===== config.mk =====
export PLATFORM = ihp-sg13g2
export DESIGN_NAME = mem_port_arbiter
export DESIGN_NICKNAME = d
export VERILOG_FILES = /design/src/rtl/mem_port_arbiter.sv
export SDC_FILE = /design/constraint.sdc
export NUM_CORES = 1
export LEC_CHECK = 0
export ABC_AREA = 1
export BUFFER_PORTS_ARGS = -buffer_cell sg13g2_buf_2
export CAP_MARGIN = 20
export CORE_MARGIN = 17
export CORE_UTILIZATION = 45
export CTS_BUF_LIST = sg13g2_buf_16
export DETAILED_ROUTE_END_ITERATION = 10
export PLACE_DENSITY = 0.78
export SLEW_MARGIN = 20
export SYNTH_ARGS = -nofsm -noshare
export SYNTH_HDL_FRONTEND = slang
export SYNTH_SLANG_ARGS = --single-unit

===== constraint.sdc =====
create_clock -name clk -period 1.2 [get_ports clk]
set_clock_uncertainty 0.15 [all_clocks]
set_input_delay 0.24 -clock clk [delete_from_list [all_inputs] [get_ports clk]]
set_output_delay 0.24 -clock clk [all_outputs]
set_load 0.01 [all_outputs]

===== src/rtl/mem_port_arbiter.sv =====
// Arbitrates one single-port memory between instruction fetch and data access,
// with data priority, fetch anti-starvation, and a bounded-wait watchdog.
module mem_port_arbiter #(
    parameter int ADDR_W  = 32,
    parameter int DATA_W  = 32,
    parameter int TMO_CYC = 64
) (
    input  logic              clk,
    input  logic              reset,
    input  logic              if_req,
    input  logic [ADDR_W-1:0] if_addr,
    output logic [DATA_W-1:0] if_rdata,
    output logic              if_valid,
    input  logic              dm_req,
    input  logic              dm_we,
    input  logic [ADDR_W-1:0] dm_addr,
    input  logic [DATA_W-1:0] dm_wdata,
    output logic [DATA_W-1:0] dm_rdata,
    output logic              dm_valid,
    output logic              mem_req,
    output logic              mem_we,
    output logic [ADDR_W-1:0] mem_addr,
    output logic [DATA_W-1:0] mem_wdata,
    input  logic [DATA_W-1:0] mem_rdata,
    input  logic              mem_ready,
    output logic              stall_IF,
    output logic              stall_MEM,
    output logic              tmo_err
);

    localparam int WD_W = (TMO_CYC > 2) ? $clog2(TMO_CYC) : 1;
    localparam logic [WD_W-1:0] WD_LAST = WD_W'(TMO_CYC - 1);

    typedef enum logic [1:0] {
        IDLE   = 2'd0,
        BUSY_D = 2'd1,
        BUSY_I = 2'd2,
        DONE   = 2'd3
    } state_t;

    state_t            state_r;
    logic              last_gnt_data_r;
    logic              if_seen_r;
    logic [WD_W-1:0]   wdog_r;
    logic [DATA_W-1:0] if_rdata_r;
    logic [DATA_W-1:0] dm_rdata_r;
    logic              if_valid_r;
    logic              dm_valid_r;
    logic              mem_req_r;
    logic              mem_we_r;
    logic [ADDR_W-1:0] mem_addr_r;
    logic [DATA_W-1:0] mem_wdata_r;
    logic              tmo_err_r;
    logic              gnt_data_s;
    logic              gnt_inst_s;

    // Grant choice: data wins unless fetch already waited through the last data grant.
    always_comb begin
        gnt_data_s = 1'b0;
        gnt_inst_s = 1'b0;
        if (dm_req && !(if_req && last_gnt_data_r && if_seen_r)) begin
            gnt_data_s = 1'b1;
        end else if (if_req) begin
            gnt_inst_s = 1'b1;
        end else begin
            gnt_data_s = 1'b0;
            gnt_inst_s = 1'b0;
        end
    end

    // Arbiter FSM with registered memory-side and requester-side outputs.
    always_ff @(posedge clk or negedge reset) begin
        if (!reset) begin
            state_r         <= IDLE;
            last_gnt_data_r <= 1'b1;
            if_seen_r       <= 1'b0;
            wdog_r          <= {WD_W{1'b0}};
            if_rdata_r      <= {DATA_W{1'b0}};
            dm_rdata_r      <= {DATA_W{1'b0}};
            if_valid_r      <= 1'b0;
            dm_valid_r      <= 1'b0;
            mem_req_r       <= 1'b0;
            mem_we_r        <= 1'b0;
            mem_addr_r      <= {ADDR_W{1'b0}};
            mem_wdata_r     <= {DATA_W{1'b0}};
            tmo_err_r       <= 1'b0;
        end else begin
            case (state_r)
                IDLE: begin
                    if (gnt_data_s) begin
                        state_r         <= BUSY_D;
                        mem_req_r       <= 1'b1;
                        mem_we_r        <= dm_we;
                        mem_addr_r      <= dm_addr;
                        mem_wdata_r     <= dm_wdata;
                        last_gnt_data_r <= 1'b1;
                        if_seen_r       <= if_req;
                        wdog_r          <= {WD_W{1'b0}};
                    end else if (gnt_inst_s) begin
                        state_r         <= BUSY_I;
                        mem_req_r       <= 1'b1;
                        mem_we_r        <= 1'b0;
                        mem_addr_r      <= if_addr;
                        mem_wdata_r     <= {DATA_W{1'b0}};
                        last_gnt_data_r <= 1'b0;
                        if_seen_r       <= 1'b0;
                        wdog_r          <= {WD_W{1'b0}};
                    end
                end
                BUSY_D, BUSY_I: begin
                    if (state_r == BUSY_D) begin
                        if_seen_r <= if_seen_r | if_req;
                    end
                    if (mem_ready || (wdog_r == WD_LAST)) begin
                        state_r   <= DONE;
                        mem_req_r <= 1'b0;
                        if (!mem_ready) begin
                            tmo_err_r <= 1'b1;
                        end
                        if (state_r == BUSY_D) begin
                            dm_valid_r <= 1'b1;
                            // Stores and aborts both return zero on the data port.
                            dm_rdata_r <= (mem_ready && !mem_we_r) ? mem_rdata : {DATA_W{1'b0}};
                        end else begin
                            if_valid_r <= 1'b1;
                            if_rdata_r <= mem_ready ? mem_rdata : {DATA_W{1'b0}};
                        end
                    end else begin
                        wdog_r <= wdog_r + 1'b1;
                    end
                end
                DONE: begin
                    state_r    <= IDLE;
                    if_valid_r <= 1'b0;
                    dm_valid_r <= 1'b0;
                    if (last_gnt_data_r) begin
                        if_seen_r <= if_seen_r | if_req;
                    end
                end
                default: begin
                    state_r    <= IDLE;
                    mem_req_r  <= 1'b0;
                    if_valid_r <= 1'b0;
                    dm_valid_r <= 1'b0;
                end
            endcase
        end
    end

    assign if_rdata  = if_rdata_r;
    assign dm_rdata  = dm_rdata_r;
    assign if_valid  = if_valid_r;
    assign dm_valid  = dm_valid_r;
    assign mem_req   = mem_req_r;
    assign mem_we    = mem_we_r;
    assign mem_addr  = mem_addr_r;
    assign mem_wdata = mem_wdata_r;
    assign tmo_err   = tmo_err_r;
    assign stall_IF  = if_req & ~if_valid_r;
    assign stall_MEM = dm_req & ~dm_valid_r;

endmodule

==> impl_metrics.env, run 1 <==
export IMPL_outcome="finished with violations"
export IMPL_tap_cells=0
export IMPL_diodes=0
export IMPL_crit_top_cell="nand2_2"
export IMPL_netlist_area_um2=11700
export IMPL_yosysMostFrequentCell="dfrbpq_1"
export IMPL_max_vdd_ir_drop_v=0.0138
export IMPL_critical_path_class="flip-flop to flip-flop"
export IMPL_synth_nets=834
export IMPL_period_share_pct=110
export IMPL_cellLeakagePower_nw=614
export IMPL_hold_viol=0
export IMPL_grt_pass1_wl_um=56100
export IMPL_worstReg2RegEnd="dm_rdata[6]"
export IMPL_setup_viol=42
export IMPL_crit_end="dm_rdata[6]"
export IMPL_crit_arrival_ns=1.31
export IMPL_synth_area_leaders="dfrbpq_1, o21ai_1, nand2_1"
export IMPL_track_usage_pct=13.0
export IMPL_drt_pass1_iter_count=5
export IMPL_rr_startpoint="wdog_r[0]"
export IMPL_min_path_type="input pin to flip-flop"
export IMPL_place_inst=1057
export IMPL_wire_per_inst_um=33.2
export IMPL_grt_max_degree=17
export IMPL_relSlewSlack_pct=89.7
export IMPL_post_route_min_period_ns=1.32
export IMPL_synthToLayoutAreaGrowth_pct=68.9
export IMPL_viasPerCell=6.18
export IMPL_total_power_mw=25.4
export IMPL_route_metal4_wl_um=3700
export IMPL_tightest_slew_ns=0.257
export IMPL_design_die_area_um2=38100
export IMPL_place_area_um2=15100
export IMPL_cp_end_kind="flip-flop"
export IMPL_grt_setup_unrepaired="true"
export IMPL_synth_warnings=1
export IMPL_synth_ff_type="dfrbpq_1"
export IMPL_totalWireLength_um=41100
export IMPL_metal2Wirelength_um=21100
export IMPL_cap_violations=0
export IMPL_cts_tree="built"
export IMPL_num_rows=42
export IMPL_startpoint="wdog_r[0]"
export IMPL_violations="fanout limit, setup timing"
export IMPL_drtIter0Drc=626
export IMPL_synth_avg_cell_area_um2=16.7
export IMPL_r2r_worst_path_cells=9
export IMPL_r2r_slack_ns=-0.12
export IMPL_nNetsFinal=1358
export IMPL_antenna_found_initial=0
export IMPL_path_clk_slew_ns=0.02
export IMPL_drive_gt1_share_pct=36.8
export IMPL_fin_ws_ns=-0.116
export IMPL_finalCoreUtilization_pct=77.5
export IMPL_topRoutingLayerUsed="Metal4"
export IMPL_finalMaxSlewViolations=0
export IMPL_hpwl_um=23600
export IMPL_synth_top_cell_area_share_pct=60.0
export IMPL_synth_largest_area_cell="dfrbpq_1"
export IMPL_start_kind="flip-flop"
export IMPL_h_tree_depth=5
export IMPL_fin_cells=1237
export IMPL_via_count=7645
export IMPL_worstPathMaxFanout=5
export IMPL_ys_top_cells_by_count="dfrbpq_1, nand2_1, inv_1"
export IMPL_initial_utilization_pct=45.9
export IMPL_core_area_um2=25500
export IMPL_slowest_delay_ns=0.19
export IMPL_clockRootBuffer="buf_16"
export IMPL_die_width_um=195
export IMPL_metal3_length_um=16300
export IMPL_seq_area_frac_synth_pct=60.0
export IMPL_overflow=0
export IMPL_io_pins=269
export IMPL_drv_fanout=1
export IMPL_gp_congestion=0.638
export IMPL_crit_path_top_delay_cell="dfrbpq_2"
export IMPL_post_place_ws_ns=-0.0907
export IMPL_clock_latency_ns=0.28
export IMPL_crit_chain="nand2_2, nor3_2, nand3_1, nand2_2, nand2_2, buf_1, buf_1, buf_4, o21ai_1"
export IMPL_ys_seq_elements=143
export IMPL_grt_pass1_vias=7307
export IMPL_cts_buffers=49
export IMPL_drc=0
export IMPL_cts_sinks=143
export IMPL_cts_path_max_buffers=3
export IMPL_final_area_um2=19700
export IMPL_power_density_nw_per_um2=1290
export IMPL_io_buffers=268
export IMPL_die_y_um=195
export IMPL_cp_required_ns=1.19
export IMPL_ant_nets=0
export IMPL_yosysUniqueCellTypes=19
export IMPL_netlist_instances=700
export IMPL_hold_depth=3
export IMPL_max_freq_mhz=760
cells in the final DEF (no fill, tap or decap):
cell / n
o21ai_1: 102
nand2_2: 22
nor2b_1: 2
and2_2: 1
buf_1: 67
a21oi_2: 9
nand3_1: 74
inv_4: 1
buf_4: 15
buf_8: 41
buf_16: 56
nor2_2: 6
nor2_1: 10
nor3_1: 3
dfrbpq_2: 4
dlygate4sd3_1: 95
buf_2: 296
nand2_1: 105
inv_1: 123
dfrbpq_1: 139
nor3_2: 1
inv_2: 3
a21oi_1: 29
a22oi_1: 33
final cells by class:
class | count | area [um^2]
sequential | 143 | 7010
timing repair buffer | 521 | 6230
fill | 838 | 5730
multi-input combinational | 397 | 3560
clock buffer | 49 | 2220
inverter | 112 | 621
clock inverter | 15 | 81.6
what timing repair did:
action / in CTS / in global routing
gates resized for setup: 8 / 79
pin swaps: 8 / 13
setup buffers: 1 / 20
hold endpoints to repair: 106 / 2
hold buffers: 94 / 1
setup endpoints to repair: 35 / 132
power by group:
| group | switching, mW | internal [mW] |
|---|---|---|
| combinational | 3.65 | 3.26 |
| sequential | 0.928 | 9.39 |
| clock | 2.20 | 5.95 |
| total | 6.78 | 18.6 |
logic make-up (layout without fill, tap and decap cells):
group | Yosys count | after routing | share of synthesized area [%]
buffers and inverters | 160 | 697 | 10.6
AOI/OAI and AO/OA | 173 | 173 | 13.9
and+or+nand+nor | 224 | 224 | 15.5
DFF | 143 | 143 | 60.0
flip-flops by register name (all words and copies together), names as in the netlist:
name             flops
wdog_r               6
mem_addr            32
state_r              2
tmo_err              1
mem_we               1
if_valid             1
dm_rdata            32
mem_req              1
last_gnt_data_r      1
if_rdata            32
mem_wdata           32
if_seen_r            1
dm_valid             1
metal layers:
metal / GRT usage (%) / up-vias
Metal2: 34.0 / 3648
Metal3: 18.6 / 525
Metal1: - / 3472
Metal5: 0 / -
Metal4: 1.23 / 0
metrics by stage:
| step | TNS (ns) | hold slack, ns |
|---|---|---|
| final | -1.90 | 0.0202 |
| after global routing | -10.43 | 0.00959 |
| after CTS | -0.446 | 0.000263 |
| after detailed placement | -3.19 | 0.130 |
| after global placement | -0.614 | 0.129 |
| after floorplan | -0.131 | 0.127 |
worst max-delay path: cells and delay by family (launching register included):
kind                   cells  cell delay [ns]
buffers and inverters      3             0.31
DFF                        1             0.19
and+or+nand+nor            5             0.43
AOI/OAI and AO/OA          1             0.11
worst min path at each step:
stage                   from           end  slack, ns
4_1_cts          if_addr[19]  mem_addr[19]     0.0003
2_1_floorplan      wdog_r[3]     wdog_r[3]       0.13
3_5_place_dp    dm_rdata[14]  dm_rdata[14]       0.13
3_3_place_gp         mem_req       mem_req       0.13
6_report       mem_rdata[30]  if_rdata[30]       0.02
5_1_grt        mem_rdata[30]  if_rdata[30]       0.01
Power figures use the tool's default switching activity.
==> run 2: changes to the inputs <==
CTS_CLUSTER_DIAMETER = 200   (was default)
GPL_ROUTABILITY_DRIVEN = 1   (was default)
SKIP_LAST_GASP = 1   (was default)
==> run 2 against run 1 <==
The run still ends with fanout limit, setup timing unresolved. Clock power fell by 0.5%. Core utilization down 1.2 points. Critical path depth unchanged. First-iteration DRC count decreased by 0.16%. Fmax shrank 2.0%. Clock-buffer cell count unchanged. Sequential share of layout area grew 0.55 points. Via count is 1.2% lower. Sequential power is essentially flat. Sequential cell count is the same. Total power fell by 1.6%. Routed wire length fell by 3.8%. Largest power group unchanged.
==> impl_metrics.env, run 2 (synthesis results as in run 1) <==
export IMPL_totalWireLength_um=39500
export IMPL_finalMaxSlewViolations=0
export IMPL_die_width_um=195
export IMPL_cellLeakagePower_nw=623
export IMPL_post_place_ws_ns=-0.0907
export IMPL_diodes=0
export IMPL_overflow=0
export IMPL_path_clk_slew_ns=0.02
export IMPL_drtIter0Drc=625
export IMPL_cap_violations=0
export IMPL_relSlewSlack_pct=90.4
export IMPL_die_y_um=195
export IMPL_setup_viol=38
export IMPL_finalCoreUtilization_pct=76.3
export IMPL_switching_share_pct=26.3
export IMPL_p_seq_share_pct=41.1
export IMPL_power_share_clock_pct=32.5
export IMPL_power_density_nw_per_um2=1290
export IMPL_drv_fanout=1
export IMPL_hold_viol=0
export IMPL_grt_pass1_wl_um=56100
export IMPL_drt_pass1_iter_count=4
export IMPL_io_pins=269
export IMPL_cp_required_ns=1.20
export IMPL_cts_path_max_buffers=3
export IMPL_cts_buffers=49
export IMPL_crit_arrival_ns=1.34
export IMPL_total_power_mw=25.0
export IMPL_nNetsFinal=1353
export IMPL_via_count=7550
export IMPL_p_switching_mw=6.56
export IMPL_tap_cells=0
export IMPL_critical_path_class="flip-flop to flip-flop"
export IMPL_internal_power_mw=18.4
export IMPL_period_share_pct=112
export IMPL_io_buffers=268
export IMPL_cts_sinks=143
export IMPL_wire_per_inst_um=32.1
export IMPL_final_common_cell="buf_2"
export IMPL_post_route_min_period_ns=1.34
export IMPL_h_tree_depth=5
export IMPL_drc=0
export IMPL_clock_latency_ns=0.28
export IMPL_design_die_area_um2=38100
export IMPL_gp_congestion=0.638
export IMPL_grt_pass1_vias=7298
export IMPL_viasPerCell=6.13
export IMPL_max_freq_mhz=745
export IMPL_tightest_slew_ns=0.240
export IMPL_cp_end_kind="flip-flop"
export IMPL_grt_max_degree=17
export IMPL_mostFrequentLayoutCells="buf_2, dfrbpq_1, inv_1"
export IMPL_antenna_found_initial=0
export IMPL_num_rows=42
export IMPL_clockRootBuffer="buf_16"
export IMPL_core_area_um2=25500
export IMPL_min_path_type="input pin to flip-flop"
export IMPL_hpwl_um=23600
export IMPL_worstPathMaxFanout=6
export IMPL_synthToLayoutAreaGrowth_pct=66.3
export IMPL_fin_ws_ns=-0.142
export IMPL_track_usage_pct=12.9
export IMPL_grt_setup_unrepaired="true"
export IMPL_outcome="finished with violations"
export IMPL_violations="fanout limit, setup timing"
export IMPL_ant_nets=0
export IMPL_drive_gt1_share_pct=34.8
export IMPL_power_frac_comb_pct=26.4
export IMPL_initial_utilization_pct=45.9
export IMPL_cts_tree="built"
export IMPL_start_kind="flip-flop"
export IMPL_max_vdd_ir_drop_v=0.0203
-- run 2: critical path, cell delays in order, from the launching register on --
cell and delay [ns]:
dfrbpq_2 0.19, nand2_2 0.06, nor3_2 0.09, nand3_1 0.13, nand2_2 0.07, nand2_2 0.09
buf_1 0.12, buf_1 0.11, buf_4 0.10, o21ai_1 0.11
-- run 2: stage by stage --
step / hold WS [ns] / setup TNS (ns) / area [um^2] / instances
3_5_place_dp: 0.130 / -3.19 / 15100 / 1057
6_report: 0.0171 / -2.13 / 19400 / 1232
4_1_cts: 0.000263 / -0.530 / 19000 / 1216
2_1_floorplan: 0.127 / -0.131 / 11700 / 700
5_1_grt: 0.00600 / -8.21 / 19400 / 1232
3_3_place_gp: 0.129 / -0.614 / 15100 / 1057
-- run 2: routing by layer --
metal	vias to the layer above	GRT usage, %	wire length (um)
Metal1	3467	-	-
Metal2	3601	34.1	20300
Metal4	2	1.07	3200
Metal5	-	0	3
Metal3	480	18.6	16000
-- run 2: path summary, 6_finish.rpt --
check	from	endpoint	slack, ns	depth (start not counted)
max	wdog_r[0]	dm_rdata[12]	-0.14	9
min	dm_addr[8]	mem_addr[8]	0.02	3
max reg2reg	wdog_r[0]	dm_rdata[12]	-0.14	9
min reg2reg	tmo_err	tmo_err	0.15	2
max in group asynchronous	reset	dm_rdata[7]	0.12	5
min in group asynchronous	reset	mem_wdata[22]	0.37	2
-- run 2: power by group through the flow --
stage | clock network, mW | registers (mW) | logic, mW
floorplan | 0 | 10.4 | 2.35
global placement | 0 | 10.1 | 5.53
detailed placement | 0 | 10.2 | 5.69
CTS | 8.04 | 10.2 | 6.01
global route | 8.37 | 10.4 | 7.09
finish | 8.10 | 10.3 | 6.59
-- run 2: final cells by class --
type / instances / area, um^2
Fill cell: 868 / 6030
Multi-Input combinational cell: 397 / 3490
Sequential cell: 143 / 7010
Clock buffer: 49 / 2220
Clock inverter: 15 / 81.6
Timing Repair Buffer: 516 / 6000
Inverter: 112 / 615
-- run 2: what timing repair did --
action,CTS,global route
setup buffers,1,15
endpoints found under the hold margin,106,2
pin swaps,7,9
setup endpoints to repair,35,131
gates resized for setup,5,42
hold buffers,94,1
